`src/rtl/mmss_counter_ctl.sv`:
```
// mmss_counter_ctl: run/pause/clear/load sequencer over four chained mixed-radix Inc_Dec digit cells.
// Optional build macro MMSS_STOP_AT_ZERO_EN: a down count that lands on zero stops in DONE.

module mmss_incdec #(
    parameter int R = 10
) (
    input  logic [3:0] q,
    input  logic       en,
    input  logic       dn,
    output logic [3:0] nq,
    output logic       term
);
    localparam logic [3:0] QMAX = 4'(R - 1);

    // term: this digit is at the boundary that passes a carry/borrow upward
    always_comb begin
        term = dn ? (q == 4'd0) : (q == QMAX);
        nq   = q;
        if (en) begin
            if (dn) nq = (q == 4'd0) ? QMAX : q - 4'd1;
            else    nq = (q == QMAX) ? 4'd0 : q + 4'd1;
        end
    end
endmodule

module mmss_counter_ctl #(
    parameter int R0 = 10,
    parameter int R1 = 6,
    parameter int R2 = 10,
    parameter int R3 = 6
) (
    input  logic        clk,
    input  logic        rst_n,
    input  logic        tick,
    input  logic        start,
    input  logic        stop,
    input  logic        clear,
    input  logic        dir,
    input  logic        load,
    input  logic [15:0] load_val,
    output logic [15:0] digits,
    output logic        running,
    output logic        done,
    output logic        wrap
);
    localparam int RADIX [4] = '{R0, R1, R2, R3};

    typedef enum logic [1:0] {IDLE, RUN, PAUSE, DONE} state_t;

    state_t      state, state_nxt;
    logic [15:0] digits_nxt, step_val, load_clamped;
    logic [4:0]  chain;
    logic [3:0]  term;
    logic        wrap_nxt, step;

    assign chain[0] = 1'b1;

    genvar g;
    generate
        for (g = 0; g < 4; g++) begin : g_dig
            localparam logic [3:0] QMAX = 4'(RADIX[g] - 1);
            mmss_incdec #(.R(RADIX[g])) u_dig (
                .q   (digits[4*g +: 4]),
                .en  (chain[g]),
                .dn  (dir),
                .nq  (step_val[4*g +: 4]),
                .term(term[g])
            );
            assign chain[g+1] = chain[g] & term[g];
            assign load_clamped[4*g +: 4] =
                (load_val[4*g +: 4] > QMAX) ? QMAX : load_val[4*g +: 4];
        end
    endgenerate

    // chain[4]: every digit at its boundary, i.e. this step wraps the whole counter
    assign step = tick && (state == RUN) && !clear && !load && !stop;

    always_ff @(posedge clk or negedge rst_n) begin
        if (!rst_n) begin
            state  <= IDLE;
            digits <= 16'h0000;
            wrap   <= 1'b0;
        end else begin
            state  <= state_nxt;
            digits <= digits_nxt;
            wrap   <= wrap_nxt;
        end
    end

    always_comb begin
        state_nxt = state;
        if (clear || load) begin
            state_nxt = IDLE;
        end else begin
            case (state)
                IDLE, PAUSE: if (!stop && start) state_nxt = RUN;
                RUN: begin
                    if (stop) state_nxt = PAUSE;
`ifdef MMSS_STOP_AT_ZERO_EN
                    else if (step && dir && (chain[4] || step_val == 16'h0000))
                        state_nxt = DONE;
`endif
                end
                DONE:    state_nxt = DONE;
                default: state_nxt = IDLE;
            endcase
        end
    end

    always_comb begin
        digits_nxt = digits;
        wrap_nxt   = 1'b0;
        if (clear) begin
            digits_nxt = 16'h0000;
        end else if (load) begin
            digits_nxt = load_clamped;
        end else if (step) begin
`ifdef MMSS_STOP_AT_ZERO_EN
            // down-wrap is suppressed: zero holds and DONE is entered instead
            if (!(dir && chain[4])) begin
                digits_nxt = step_val;
                wrap_nxt   = chain[4] & ~dir;
            end
`else
            digits_nxt = step_val;
            wrap_nxt   = chain[4];
`endif
        end
    end

    assign running = (state == RUN);
`ifdef MMSS_STOP_AT_ZERO_EN
    assign done = (state == DONE);
`else
    assign done = 1'b0;
`endif
endmodule

```
`config.mk`:
```
export PLATFORM = asap7
export DESIGN_NAME = mmss_counter_ctl
export DESIGN_NICKNAME = d
export VERILOG_FILES = /design/src/rtl/mmss_counter_ctl.sv
export SDC_FILE = /design/constraint.sdc
export NUM_CORES = 1
export LEC_CHECK = 0
export BUFFER_PORTS_ARGS = -buffer_cell BUFx2_ASAP7_75t_R
export CAP_MARGIN = 0
export CORE_UTILIZATION = 50
export CORNER = BC
export DETAILED_ROUTE_END_ITERATION = 7
export MAX_ROUTING_LAYER = M5
export PLACE_DENSITY = 0.74
export SYNTH_ARGS = -nofsm -noshare
export SYNTH_HDL_FRONTEND = slang
export SYNTH_SLANG_ARGS = --single-unit
```
`constraint.sdc`:
```
# times in ps, capacitances in fF
create_clock -name clk -period 432 [get_ports clk]
set_input_delay 0 -clock clk [delete_from_list [all_inputs] [get_ports clk]]
set_output_delay 0 -clock clk [all_outputs]
set_load 5 [all_outputs]
```
`asap7_excerpts/config.mk`:
```
# Some lines of asap7/config.mk
# The design's config.mk overrides what is set with ?=.
export DONT_USE_CELLS          = *x1p*_ASAP7* *xp*_ASAP7*
export DONT_USE_CELLS          += SDF* ICG*
export PLACE_DENSITY ?= 0.60
export MIN_ROUTING_LAYER       ?= M2
export MIN_CLK_ROUTING_LAYER   ?= M4
export MAX_ROUTING_LAYER       ?= M7
```
`asap7_excerpts/tech.lef`:
```
# Some lines of asap7/lef/asap7_tech_1x_201209.lef
LAYER M1
  TYPE ROUTING ;
  DIRECTION VERTICAL ;
  PITCH 0.036 ;
  WIDTH 0.018 ;
END M1
LAYER M2
  TYPE ROUTING ;
  DIRECTION HORIZONTAL ;
  WIDTH 0.018 ;
  PITCH 0.045 0.036 ;
END M2
LAYER M3
  TYPE ROUTING ;
  DIRECTION VERTICAL ;
  PITCH 0.036 ;
  WIDTH 0.018 ;
END M3
LAYER M4
  TYPE ROUTING ;
  DIRECTION HORIZONTAL ;
  PITCH 0.048 ;
  WIDTH 0.024 ;
END M4
LAYER M5
  TYPE ROUTING ;
  DIRECTION VERTICAL ;
  PITCH 0.048 ;
  WIDTH 0.024 ;
END M5
LAYER M6
  TYPE ROUTING ;
  DIRECTION HORIZONTAL ;
  PITCH 0.064 ;
  WIDTH 0.032 ;
END M6
LAYER M7
  TYPE ROUTING ;
  DIRECTION VERTICAL ;
  PITCH 0.064 ;
  WIDTH 0.032 ;
  TYPE ROUTING ;
  DIRECTION VERTICAL ;
END M7
# Some lines of asap7/lef/asap7sc7p5t_28_R_1x_220121a.lef
SITE asap7sc7p5t
  CLASS CORE ;
  SIZE 0.054 BY 0.270 ;
END asap7sc7p5t
```
`asap7_excerpts/setRC.tcl`:
```
# Some lines of asap7/setRC.tcl
# Resistance in kohm and capacitance in fF, per um of wire. Final timing uses extracted values instead.
set_layer_rc -layer M2 -resistance 4.62311E-02 -capacitance 1.84542E-01
set_layer_rc -layer M3 -resistance 3.63251E-02 -capacitance 1.53955E-01
set_layer_rc -layer M4 -resistance 2.03083E-02 -capacitance 1.89434E-01
set_layer_rc -layer M5 -resistance 1.93005E-02 -capacitance 1.71593E-01
set_layer_rc -layer M6 -resistance 1.18619E-02 -capacitance 1.76146E-01
set_layer_rc -layer M7 -resistance 1.25311E-02 -capacitance 1.47030E-01
set_wire_rc -signal -resistance 3.23151E-02 -capacitance 1.73323E-01
set_wire_rc -clock -resistance 5.13971E-02 -capacitance 1.44549E-01
```
`asap7_excerpts/cells.lib`:
```
/* Excerpt of the cell library that the flow read, with its values unchanged. Cells: for some kinds
   of gate, the type with the most total area after synthesis (run 1). It also covers part of the
   worst setup path after layout (run 1). Some of that path's arcs have their delay table, with only
   the index points near the path's slews and loads. Of an arc's conditions, only those that set its
   delay on the path are kept. Units and nominal conditions, the same in each file, are given once.
   Everything else is left out. */
/* asap7/lib/NLDM/asap7sc7p5t_AO_RVT_FF_nldm_211120.lib.gz */
library (asap7sc7p5t_AO_RVT_FF_nldm_211120) {
  delay_model : table_lookup;
  capacitive_load_unit (1,ff);
  leakage_power_unit : "1pW";
  time_unit : "1ps";
  voltage_unit : "1V";
  nom_temperature : 0;
  nom_voltage : 0.77;
  operating_conditions (PVT_0P77V_0C) {
    process : 1;
    temperature : 0;
    voltage : 0.77;
  }
  lu_table_template (delay_template_7x7_x1) {
    variable_1 : input_net_transition;
    variable_2 : total_output_net_capacitance;
  }
  cell (AO21x1_ASAP7_75t_R) {
    area : 0.08748;
    leakage_power () {
      value : 82.0151;
    }
    pin (Y) {
      direction : output;
      function : "(A1 * A2) + (B)";
    }
    pin (A1) {
      direction : input;
      capacitance : 0.620008;
      rise_capacitance : 0.620008;
      fall_capacitance : 0.611597;
    }
    pin (A2) {
      direction : input;
      capacitance : 0.634173;
      rise_capacitance : 0.634173;
      fall_capacitance : 0.634001;
    }
    pin (B) {
      direction : input;
      capacitance : 0.634463;
      rise_capacitance : 0.626818;
      fall_capacitance : 0.634463;
    }
  }
  cell (AO32x2_ASAP7_75t_R) {
    area : 0.13122;
    pin (Y) {
      direction : output;
      function : "(A1 * A2 * A3) + (B1 * B2)";
      timing () {
        related_pin : "A1";
        timing_sense : positive_unate;
        timing_type : combinational;
        when : "(A2 * A3 * !B1 * !B2)";
        cell_rise (delay_template_7x7_x1) {
          index_1 ("5, 10, 20");
          index_2 ("1.44, 2.88");
          values ( \
            "20.5097, 23.4029", \
            "21.8, 24.6852", \
            "24.6835, 27.5591" \
          );
        }
      }
    }
    pin (A1) {
      direction : input;
      capacitance : 0.561922;
      rise_capacitance : 0.557314;
      fall_capacitance : 0.561922;
    }
    pin (A2) {
      direction : input;
      capacitance : 0.469544;
      rise_capacitance : 0.469544;
      fall_capacitance : 0.466521;
    }
    pin (A3) {
      direction : input;
      capacitance : 0.517215;
      rise_capacitance : 0.517215;
      fall_capacitance : 0.513595;
    }
    pin (B1) {
      direction : input;
      capacitance : 0.487359;
      rise_capacitance : 0.487359;
      fall_capacitance : 0.487201;
    }
    pin (B2) {
      direction : input;
      capacitance : 0.443631;
      rise_capacitance : 0.443631;
      fall_capacitance : 0.438858;
    }
  }
}
/* asap7/lib/NLDM/asap7sc7p5t_INVBUF_RVT_FF_nldm_220122.lib.gz */
library (asap7sc7p5t_INVBUF_RVT_FF_nldm_211120) {
  cell (INVx1_ASAP7_75t_R) {
    area : 0.04374;
    leakage_power () {
      value : 32.6162;
    }
    pin (Y) {
      direction : output;
      function : "!A";
    }
    pin (A) {
      direction : input;
      capacitance : 0.683716;
      rise_capacitance : 0.683678;
      fall_capacitance : 0.683716;
    }
  }
}
/* asap7/lib/NLDM/asap7sc7p5t_OA_RVT_FF_nldm_211120.lib.gz */
library (asap7sc7p5t_OA_RVT_FF_nldm_211120) {
  lu_table_template (delay_template_7x7_x1) {
    variable_1 : input_net_transition;
    variable_2 : total_output_net_capacitance;
  }
  cell (OA21x2_ASAP7_75t_R) {
    area : 0.10206;
    pin (Y) {
      direction : output;
      function : "(A1 * B) + (A2 * B)";
      timing () {
        related_pin : "A2";
        timing_sense : positive_unate;
        timing_type : combinational;
        cell_rise (delay_template_7x7_x1) {
          index_1 ("20, 40, 80");
          index_2 ("1.44, 2.88");
          values ( \
            "19.3188, 21.8512", \
            "23.0486, 25.6471", \
            "27.9889, 30.6304" \
          );
        }
      }
    }
    pin (A1) {
      direction : input;
      capacitance : 0.618357;
      rise_capacitance : 0.61012;
      fall_capacitance : 0.618357;
    }
    pin (A2) {
      direction : input;
      capacitance : 0.64849;
      rise_capacitance : 0.64849;
      fall_capacitance : 0.648421;
    }
    pin (B) {
      direction : input;
      capacitance : 0.636321;
      rise_capacitance : 0.636321;
      fall_capacitance : 0.629252;
    }
  }
}
/* asap7/lib/NLDM/asap7sc7p5t_SIMPLE_RVT_FF_nldm_211120.lib.gz */
library (asap7sc7p5t_SIMPLE_RVT_FF_nldm_250407) {
  lu_table_template (delay_template_7x7) {
    variable_1 : input_net_transition;
    variable_2 : total_output_net_capacitance;
  }
  cell (AND4x1_ASAP7_75t_R) {
    area : 0.10206;
    pin (Y) {
      direction : output;
      function : "(A * B * C * D)";
      timing () {
        related_pin : "C";
        timing_sense : positive_unate;
        timing_type : combinational;
        cell_rise (delay_template_7x7) {
          index_1 ("20, 40, 80");
          index_2 ("1.44, 2.88, 5.76");
          values ( \
            "26.2972, 31.1271, 39.5331", \
            "28.5882, 33.5261, 42.048", \
            "32.1489, 37.1619, 45.7675" \
          );
        }
      }
    }
    pin (A) {
      direction : input;
      capacitance : 0.65759;
      rise_capacitance : 0.656388;
      fall_capacitance : 0.65759;
    }
    pin (B) {
      direction : input;
      capacitance : 0.613859;
      rise_capacitance : 0.613859;
      fall_capacitance : 0.603316;
    }
    pin (C) {
      direction : input;
      capacitance : 0.612111;
      rise_capacitance : 0.612111;
      fall_capacitance : 0.600632;
    }
    pin (D) {
      direction : input;
      capacitance : 0.630056;
      rise_capacitance : 0.630056;
      fall_capacitance : 0.617848;
    }
  }
  cell (AND5x2_ASAP7_75t_R) {
    area : 0.2916;
    pin (Y) {
      direction : output;
      function : "(A * B * C * D * E)";
      timing () {
        related_pin : "B";
        timing_sense : positive_unate;
        timing_type : combinational;
        cell_rise (delay_template_7x7) {
          index_1 ("10, 20, 40");
          index_2 ("5.76, 11.52, 23.04");
          values ( \
            "33.3276, 42.3932, 58.593", \
            "35.407, 44.4743, 60.6563", \
            "39.056, 48.2331, 64.4644" \
          );
        }
      }
    }
    pin (A) {
      direction : input;
      capacitance : 1.08663;
      rise_capacitance : 1.08328;
      fall_capacitance : 1.08663;
    }
    pin (B) {
      direction : input;
      capacitance : 1.0386;
      rise_capacitance : 1.0386;
      fall_capacitance : 1.00759;
    }
    pin (C) {
      direction : input;
      capacitance : 1.07039;
      rise_capacitance : 1.07039;
      fall_capacitance : 1.03911;
    }
    pin (D) {
      direction : input;
      capacitance : 1.03709;
      rise_capacitance : 1.03709;
      fall_capacitance : 1.00225;
    }
    pin (E) {
      direction : input;
      capacitance : 1.02537;
      rise_capacitance : 1.02537;
      fall_capacitance : 0.990492;
    }
  }
  cell (OR2x2_ASAP7_75t_R) {
    area : 0.08748;
    pin (Y) {
      direction : output;
      function : "(A) + (B)";
      timing () {
        related_pin : "B";
        timing_sense : positive_unate;
        timing_type : combinational;
        cell_rise (delay_template_7x7) {
          index_1 ("5, 10, 20, 40");
          index_2 ("1.44, 2.88, 5.76");
          values ( \
            "13.5232, 15.8733, 20.0137", \
            "15.043, 17.3886, 21.5341", \
            "17.8193, 20.1622, 24.3099", \
            "21.6832, 24.0893, 28.3038" \
          );
        }
      }
    }
    pin (A) {
      direction : input;
      capacitance : 0.574119;
      rise_capacitance : 0.561511;
      fall_capacitance : 0.574119;
    }
    pin (B) {
      direction : input;
      capacitance : 0.572042;
      rise_capacitance : 0.572042;
      fall_capacitance : 0.571471;
    }
  }
  cell (OR3x1_ASAP7_75t_R) {
    area : 0.08748;
    cell_leakage_power : 72.8067;
    leakage_power () {
      value : 72.8067;
    }
    pin (Y) {
      direction : output;
      function : "(A) + (B) + (C)";
    }
    pin (A) {
      direction : input;
      capacitance : 0.653695;
      rise_capacitance : 0.653695;
      fall_capacitance : 0.652467;
    }
    pin (B) {
      direction : input;
      capacitance : 0.613187;
      rise_capacitance : 0.60146;
      fall_capacitance : 0.613187;
    }
    pin (C) {
      direction : input;
      capacitance : 0.646268;
      rise_capacitance : 0.633163;
      fall_capacitance : 0.646268;
    }
  }
}
/* asap7/lib/NLDM/asap7sc7p5t_SEQ_RVT_FF_nldm_220123.lib */
library (asap7sc7p5t_SEQ_RVT_FF_nldm_220123) {
  lu_table_template (delay_template_7x7) {
    variable_1 : input_net_transition;
    variable_2 : total_output_net_capacitance;
  }
  cell (DFFASRHQNx1_ASAP7_75t_R) {
    area : 0.37908;
    leakage_power () {
      value : 190.671;
    }
    pin (QN) {
      direction : output;
      function : "IQN";
      timing () {
        related_pin : "CLK";
        timing_sense : non_unate;
        timing_type : rising_edge;
        cell_rise (delay_template_7x7) {
          index_1 ("10, 20, 40");
          index_2 ("5.76, 11.52");
          values ( \
            "57.5094, 74.0094", \
            "60.2201, 76.7139", \
            "64.1477, 80.6348" \
          );
        }
      }
    }
    pin (CLK) {
      direction : input;
      capacitance : 0.503152;
      rise_capacitance : 0.503152;
      fall_capacitance : 0.502958;
    }
    pin (D) {
      direction : input;
      capacitance : 0.623429;
      rise_capacitance : 0.623429;
      fall_capacitance : 0.620511;
    }
    pin (RESETN) {
      direction : input;
      capacitance : 0.802909;
      rise_capacitance : 0.802909;
      fall_capacitance : 0.800303;
    }
    pin (SETN) {
      direction : input;
      capacitance : 1.16446;
      rise_capacitance : 1.16211;
      fall_capacitance : 1.16446;
    }
    ff (IQN,IQNN) {
      clear : "!SETN";
      clocked_on : "CLK";
      next_state : "!D";
      preset : "!RESETN";
    }
  }
}
```
# Use of the excerpt's cells after synthesis (run 1)
# cell count area_um2
set synth_cell_usage {}
lappend synth_cell_usage {DFFASRHQNx1 19 7.203}
lappend synth_cell_usage {AO21x1 21 1.837}
lappend synth_cell_usage {OR3x1 17 1.487}
lappend synth_cell_usage {INVx1 27 1.181}
lappend synth_cell_usage {OA21x2 11 1.123}
lappend synth_cell_usage {OR2x2 7 0.612}
lappend synth_cell_usage {AND4x1 4 0.408}
lappend synth_cell_usage {AND5x2 1 0.292}
lappend synth_cell_usage {AO32x2 2 0.262}
lappend synth_cell_usage {{types not in the excerpt (32)} 120 13.282}
lappend synth_cell_usage {total 229 27.687}

# Slew, load and delay along the final worst setup path (run 1)
# Loads are pin plus wire capacitance. Wire resistance can move a delay away from a plain table lookup.
dict set report layout_launch {
  kind {register to register}
  launch_clk_at_ps 34.5
}
# cell arc edges input_wire_delay_ps in_slew_ps fanout load_cap_fF cell_delay_ps
set layout_path_arcs {}
lappend layout_path_arcs {DFFASRHQNx1 {CLK -> QN} {rise -> rise} 0.0 26.3 10 8.66 69.4}
lappend layout_path_arcs {AND4x1 {C -> Y} {rise -> rise} 0.8 62.6 2 1.79 31.8}
lappend layout_path_arcs {OR2x2 {B -> Y} {rise -> rise} 0.1 17.8 3 2.26 18.5}
lappend layout_path_arcs {AND5x2 {B -> Y} {rise -> rise} 0.2 10.9 6 6.02 33.7}
lappend layout_path_arcs {OA21x2 {A2 -> Y} {rise -> rise} 0.4 26.7 4 2.45 22.3}
lappend layout_path_arcs {AO32x2 {A1 -> Y} {rise -> rise} 0.2 12.9 1 0.81 21.3}
dict set report layout_capture {
  t_arrival_ps 233.2
  required_time_ps 454.0
  slack_ps 220.8
}

==> metrics.log, run 1 <==
[metrics] transition time of the tightest slew-check pin: 90.9 ps
[metrics] Post-CTS Setup Inserts: 0
[metrics] ant diodes: 0
[metrics] final HPWL from detailed placement: 415 um
[metrics] area of the die: 89.1 um^2
[metrics] proportion of power drawn by combinational gates: 43.7%
[metrics] M4 routed WL: 49 um
[metrics] number of hold violations in the final report: 0
[metrics] WL M2: 216 um
[metrics] setup violation total in the final timing report: 0
[metrics] kind of end point of the critical path: register
[metrics] Synth Instances: 229
[metrics] type of the most critical hold path: input port to register
[metrics] most frequent cell after synthesis: INVx1_ASAP7_75t_R
[metrics] clock latency on the worst-skew pair: 35 ps
[metrics] smallest setup slack after layout: 221 ps
[metrics] Initial Util: 51.3%
[metrics] crit path DAT: 233 ps
[metrics] type of origin of the critical path: register
[metrics] Mean Syn Cell Area: 0.121 um^2
[metrics] via total after detailed routing: 2329
[metrics] reported leakage power: 16.8 nW
[metrics] Placement Rows: 27
[metrics] M3 wirelength from detailed routing: 291 um
[metrics] minimum period implied by the final worst setup slack: 211 ps
[metrics] weighted congestion at the end of routability-driven global placement: 0.583
[metrics] post-placement cell area: 30.9 um^2
[metrics] number of iterations in the first detailed-routing pass: 2
[metrics] CP Class: register to register
[metrics] status: complete, no violations
[metrics] core region area: 53.9 um^2
[metrics] I/O pins: 43
[metrics] TritonCTS clock tree: done
[metrics] die span in y: 9.44 um
[metrics] max-slew headroom at the worst pin: 71.6%
[metrics] unrepaired setup endpoints after global routing: false
[metrics] final worst clock skew: 2.79 ps
[metrics] Die Width: 9.44 um
[metrics] Post-Syn Area: 27.7 um^2
[metrics] Switch Pwr: 75.1 uW
[metrics] count of cells resized by post-cts repair: 0
[metrics] Pwr Density: 5770 nW/um^2
[metrics] hold slack: 0.429 ps
[metrics] fin area: 32.7 um^2
[metrics] share of async-settable or async-resettable flops after synthesis: 100%
[metrics] sequential share of power: 31.1%
[metrics] global route overflow: 0
[metrics] Antenna Nets Post-Route: 0
[metrics] most numerous cell types in the synthesized netlist: INVx1_ASAP7_75t_R (27), AO21x1_ASAP7_75t_R (21), DFFASRHQNx1_ASAP7_75t_R (19)
[metrics] dpl ws: 227 ps
[metrics] total negative slack for setup checks: 0 ps
[metrics] clock root buffer master: BUFx2_ASAP7_75t_R
[metrics] CTS Hold Bufs: 17
[metrics] number of design-rule violations left by the first detailed-router iteration: 27
[metrics] part of the Yosys area used for sequential elements: 26.0%
[metrics] vias in the first global route: 2072
[metrics] worst path required time: 454 ps
[metrics] count of max-cap constraint violations: 0
[metrics] largest net degree at the start of global routing: 30
[metrics] maximum clock frequency: 4740 MHz
[metrics] average wire per standard cell: 1.68 um
[metrics] global-route wire length before repair: 915 um
[metrics] Clk pwr share: 25.2%
[metrics] switching fraction of total power: 39.8%
[metrics] clock-pin slew on the worst setup and hold paths: 26 ps
[metrics] final clock period utilization by the worst path: 48.9%
[metrics] average via count per standard cell: 6.79
[metrics] count of unique library cells instantiated by Yosys: 41
[metrics] top flip-flop cell by instance count after synthesis: DFFASRHQNx1_ASAP7_75t_R
[metrics] largest cells by area after synthesis: DFFASRHQNx1_ASAP7_75t_R (26%), AO21x1_ASAP7_75t_R (6.6%), OR3x1_ASAP7_75t_R (5.4%)
[metrics] CTS max path bufs: 2
[metrics] fin. max-slew vios: 0
[metrics] non-filler instance count after layout: 343
[metrics] worst vdd ir: 1.28 mV
[metrics] area growth from synthesis to final layout: 18.1%
[metrics] H-tree depth: 1
[metrics] # port buffers: 41
[metrics] post-route total power: 189 uW
[metrics] number of remaining DRC errors: 0
[metrics] total clock sinks: 19
[metrics] portion of synthesized cell area occupied by the leading cell type: 26.0%
[metrics] flip-flop and latch count after synthesis: 19
[metrics] number of nets at the end of the flow: 314
[metrics] Filler Cell Count: 323
[metrics] routed wire length: 575 um
[metrics] All-Layer GR Usage: 10.2%
[metrics] # placed instances: 320
[metrics] fraction of final layout cells with drive strength greater than 1: 38.1%
[metrics] Synth area leader: DFFASRHQNx1_ASAP7_75t_R
[metrics] total internal power: 114 uW
[metrics] number of clock buffers inserted by TritonCTS: 3
[metrics] share of the core filled with cells in the final layout: 60.6%
[metrics] synthesis warning total: 1
[metrics] crit-path max FO: 10
## layer usage
metal | up-vias | GRT usage [%] | part of all wire [%]
M7 | - | - | 0
M6 | 0 | - | 0
M5 | 0 | 2.03 | 3.0
M4 | 23 | 2.04 | 8.5
M3 | 127 | 16.1 | 51
M2 | 1264 | 17.6 | 38
M1 | 915 | - | -
## path summary, 6_finish.rpt
| check | startpoint | end | slack (ps) | cells after the start |
|---|---|---|---|---|
| setup / recovery | digits[4] | digits[11] | 221 | 5 |
| hold / removal | load_val[15] | digits[14] | 0.4 | 4 |
| setup reg to reg | digits[4] | digits[11] | 221 | 5 |
| hold reg to reg | digits[7] | digits[7] | 54 | 2 |
| max in group asynchronous | rst_n | digits[8] | 412 | 4 |
| min in group asynchronous | rst_n | digits[4] | 4 | 4 |
## area by class of cell
class                      count  area [um^2]  area share (%)
multi-input combinational    158         17.0            51.9
tie                           20        0.875            2.67
clock buffer                   4        0.452            1.38
tap                           54         1.57            4.81
timing repair buffer          60         4.37            13.4
sequential                    19         7.20            22.0
inverter                      28         1.24            3.79
## logic make-up (layout without fill, tap and decap cells)
logic type | after synthesis | in the layout | share of synthesized area [%]
DFF | 19 | 19 | 26.0
and+or+nand+nor | 77 | 77 | 26.7
AOI/OAI and AO/OA | 74 | 74 | 30.6
buffers and inverters | 50 | 92 | 12.3
other | 2 | 20 | 0.316
xor gates and xnor gates | 7 | 7 | 4.05
## flip-flops by register name, summed over array words and instances (netlist names)
register,cells
digits,16
state,2
wrap,1
## layout by cell type, fill, tap and decap left out, drive strengths merged, types with 5 or more instances in the layout
master and instances:
AND5 7, OR4 5, INV 28, TIEHI 19
DFFASRHQN 19, OAI21 5, XNOR2 5, BUF 64
AND3 13, OA21 11, OR3 18, AOI21 11
OA211 9, OR2 8, NOR2 13, AO32 6
AO21 22
## worst max-delay path, stage by stage (launching register included)
cell and delay (ps):
DFFASRHQNx1_ASAP7_75t_R 69, AND4x1_ASAP7_75t_R 32, OR2x2_ASAP7_75t_R 18, AND5x2_ASAP7_75t_R 34, OA21x2_ASAP7_75t_R 22, AO32x2_ASAP7_75t_R 21
## power groups by stage
stage	Clock (mW)	Sequential (mW)	Combinational, mW
6_report	0.0475	0.0586	0.0825
5_1_grt	0.0495	0.0591	0.0860
3_5_place_dp	0	0.0598	0.0785
2_1_floorplan	0	0.0516	0.0778
4_1_cts	0.0478	0.0585	0.0820
3_3_place_gp	0	0.0597	0.0783
(Power assumes the default switching activity.)
==> inputs of run 2 (changes only) <==
==> constraint.sdc (replaced) <==
# times in ps, capacitances in fF
create_clock -name clk -period 210 [get_ports clk]
set_input_delay 0 -clock clk [delete_from_list [all_inputs] [get_ports clk]]
set_output_delay 0 -clock clk [all_outputs]
set_load 5 [all_outputs]
==> metrics.log, run 2 (synthesis gave the netlist of run 1 again) <==
[metrics] delay of the slowest cell on the worst path: 65 ps
[metrics] max-slew headroom at the worst pin: 79.0%
[metrics] reported leakage power: 18.2 nW
[metrics] count of cells resized by post-cts repair: 0
[metrics] Die Width: 9.44 um
[metrics] via total after detailed routing: 2384
[metrics] weighted congestion at the end of routability-driven global placement: 0.595
[metrics] status: complete, but fails checks
[metrics] average wire per standard cell: 1.64 um
[metrics] crit-path max FO: 9
[metrics] dpl ws: 8.80 ps
[metrics] die span in y: 9.44 um
[metrics] number of nets at the end of the flow: 329
[metrics] proportion of power drawn by combinational gates: 47.9%
[metrics] maximum clock frequency: 4890 MHz
[metrics] Switch Pwr: 158 uW
[metrics] most common cell after layout, fill and taps aside: BUFx2_ASAP7_75t_R
[metrics] family of cells with the greatest summed delay on the critical path: simple AND/OR/NAND/NOR gates
[metrics] minimum period implied by the final worst setup slack: 205 ps
[metrics] CTS max path bufs: 2
[metrics] commonest non-fill, non-tap cells in the layout: BUFx2_ASAP7_75t_R (63), INVx1_ASAP7_75t_R (27), AO21x1_ASAP7_75t_R (21), DFFASRHQNx1_ASAP7_75t_R (19), TIEHIx1_ASAP7_75t_R (19)
[metrics] clock-pin slew on the worst setup and hold paths: 28 ps
[metrics] number of stages on the worst hold path: 3
[metrics] type of origin of the critical path: register
[metrics] Initial Util: 51.3%
[metrics] number of clock buffers inserted by TritonCTS: 3
[metrics] global-route wire length before repair: 984 um
[metrics] type of the most critical hold path: input port to register
[metrics] Setup crit start: digits[6]
[metrics] ant diodes: 0
[metrics] I/O pins: 43
[metrics] worst r2r path cells: 5
[metrics] count of max-cap constraint violations: 0
[metrics] final clock period utilization by the worst path: 97.5%
[metrics] routed wire length: 587 um
[metrics] fraction of final layout cells with drive strength greater than 1: 41.1%
[metrics] largest registers: digits: 16 flops, state: 2 flops, wrap: 1 flops
[metrics] kind of end point of the critical path: register
[metrics] global route overflow: 0
[metrics] All-Layer GR Usage: 11.0%
[metrics] hold slack: -0.184 ps
[metrics] launch instance of the worst min-delay path: load_val[8]
[metrics] worst path required time: 233 ps
[metrics] number of iterations in the first detailed-routing pass: 3
[metrics] clock latency on the worst-skew pair: 35 ps
[metrics] area growth from synthesis to final layout: 22.9%
[metrics] buffers and inverters on the worst path: 0
[metrics] total clock sinks: 19
[metrics] final HPWL from detailed placement: 455 um
[metrics] average via count per standard cell: 6.66
[metrics] flip-flop count of the largest register after layout: 16
[metrics] # port buffers: 41
[metrics] CP max-delay cell: DFFASRHQNx1_ASAP7_75t_R
[metrics] final worst clock skew: 3.20 ps
[metrics] smallest setup slack after layout: 5.30 ps
[metrics] RR Startpoint: digits[6]
[metrics] number of hold violations in the final report: 1
[metrics] crit path DAT: 228 ps
[metrics] total negative slack for setup checks: 0 ps
[metrics] register name with the most flops: digits
[metrics] critical-path cell list: AND4x1 -> OR2x2 -> AND5x2 -> OA21x2 -> AO32x2
[metrics] transition time of the tightest slew-check pin: 67.2 ps
[metrics] unrepaired setup endpoints after global routing: false
[metrics] core region area: 53.9 um^2
[metrics] number of remaining DRC errors: 0
[metrics] number of design-rule violations left by the first detailed-router iteration: 41
[metrics] largest net degree at the start of global routing: 20
[metrics] vias in the first global route: 2277
[metrics] switching fraction of total power: 39.5%
[metrics] Antenna Nets Post-Route: 0
[metrics] setup violation total in the final timing report: 0
[metrics] clock root buffer master: BUFx2_ASAP7_75t_R
[metrics] number of cells on the critical path: 5
[metrics] worst vdd ir: 2.82 mV
[metrics] TritonCTS clock tree: done
[metrics] CTS Hold Bufs: 18
[metrics] Placement Rows: 27
[metrics] share of the core filled with cells in the final layout: 63.1%
[metrics] Pwr Density: 11800 nW/um^2
[metrics] Post-CTS Setup Inserts: 0
[metrics] total internal power: 242 uW
[metrics] fin. max-slew vios: 0
[metrics] failing checks: negative hold slack
[metrics] area of the die: 89.1 um^2
[metrics] H-tree depth: 1
[metrics] Clk pwr share: 24.6%
[metrics] CP Class: register to register
[metrics] sequential share of power: 27.4%
## run 2: changes by cell type in the layout (fill, tap and decap cells not counted)
cell               change
BUFx3_ASAP7_75t_R     +15
## run 2: final cells by class
class	instances	area [um^2]
well taps	54	1.57
inverters	28	1.24
fillers	313	19.9
tie cells	20	0.875
flip-flops and latches	19	7.20
repair buffers	75	5.69
multi-input cells	158	17.0
clock buffers	4	0.452
## run 2: worst reg2reg max path: cells and delay by family (launching register included)
kind            cells  stage delay (ps)
flops               1               65
compound gates      2               44
simple gates        3               84
## run 2: through the flow
stage	power (mW)	cells	area, um^2
floorplan	0.266	247	28.5
global placement	0.295	335	32.2
detailed placement	0.296	335	32.2
CTS	0.399	357	33.9
global route	0.413	358	34.0
finish	0.401	358	34.0
## run 2: final timing paths
kind / to / slack (ps)
hold reg to reg: digits[7] / 55
min in group asynchronous: digits[7] / 2
setup reg to reg: digits[11] / 5
hold / removal: digits[8] / -0.2
max in group asynchronous: digits[12] / 189
setup / recovery: digits[11] / 5
## run 2: power by group through the flow
| stage | clock [mW] | combinational (mW) | sequential, mW |
|---|---|---|---|
| 2_1_floorplan | 0 | 0.160 | 0.106 |
| 3_3_place_gp | 0 | 0.183 | 0.112 |
| 3_5_place_dp | 0 | 0.184 | 0.113 |
| 4_1_cts | 0.0983 | 0.191 | 0.110 |
| 5_1_grt | 0.102 | 0.200 | 0.111 |
| 6_report | 0.0987 | 0.192 | 0.110 |
## run 2: routing by layer
layer	wire, um	vias up	global-route usage, %
M2	206	1249	18.2
M4	57	26	1.90
M6	0	0	-
M7	0	-	-
M5	23	0	2.42
M1	-	945	-
M3	299	164	18.3
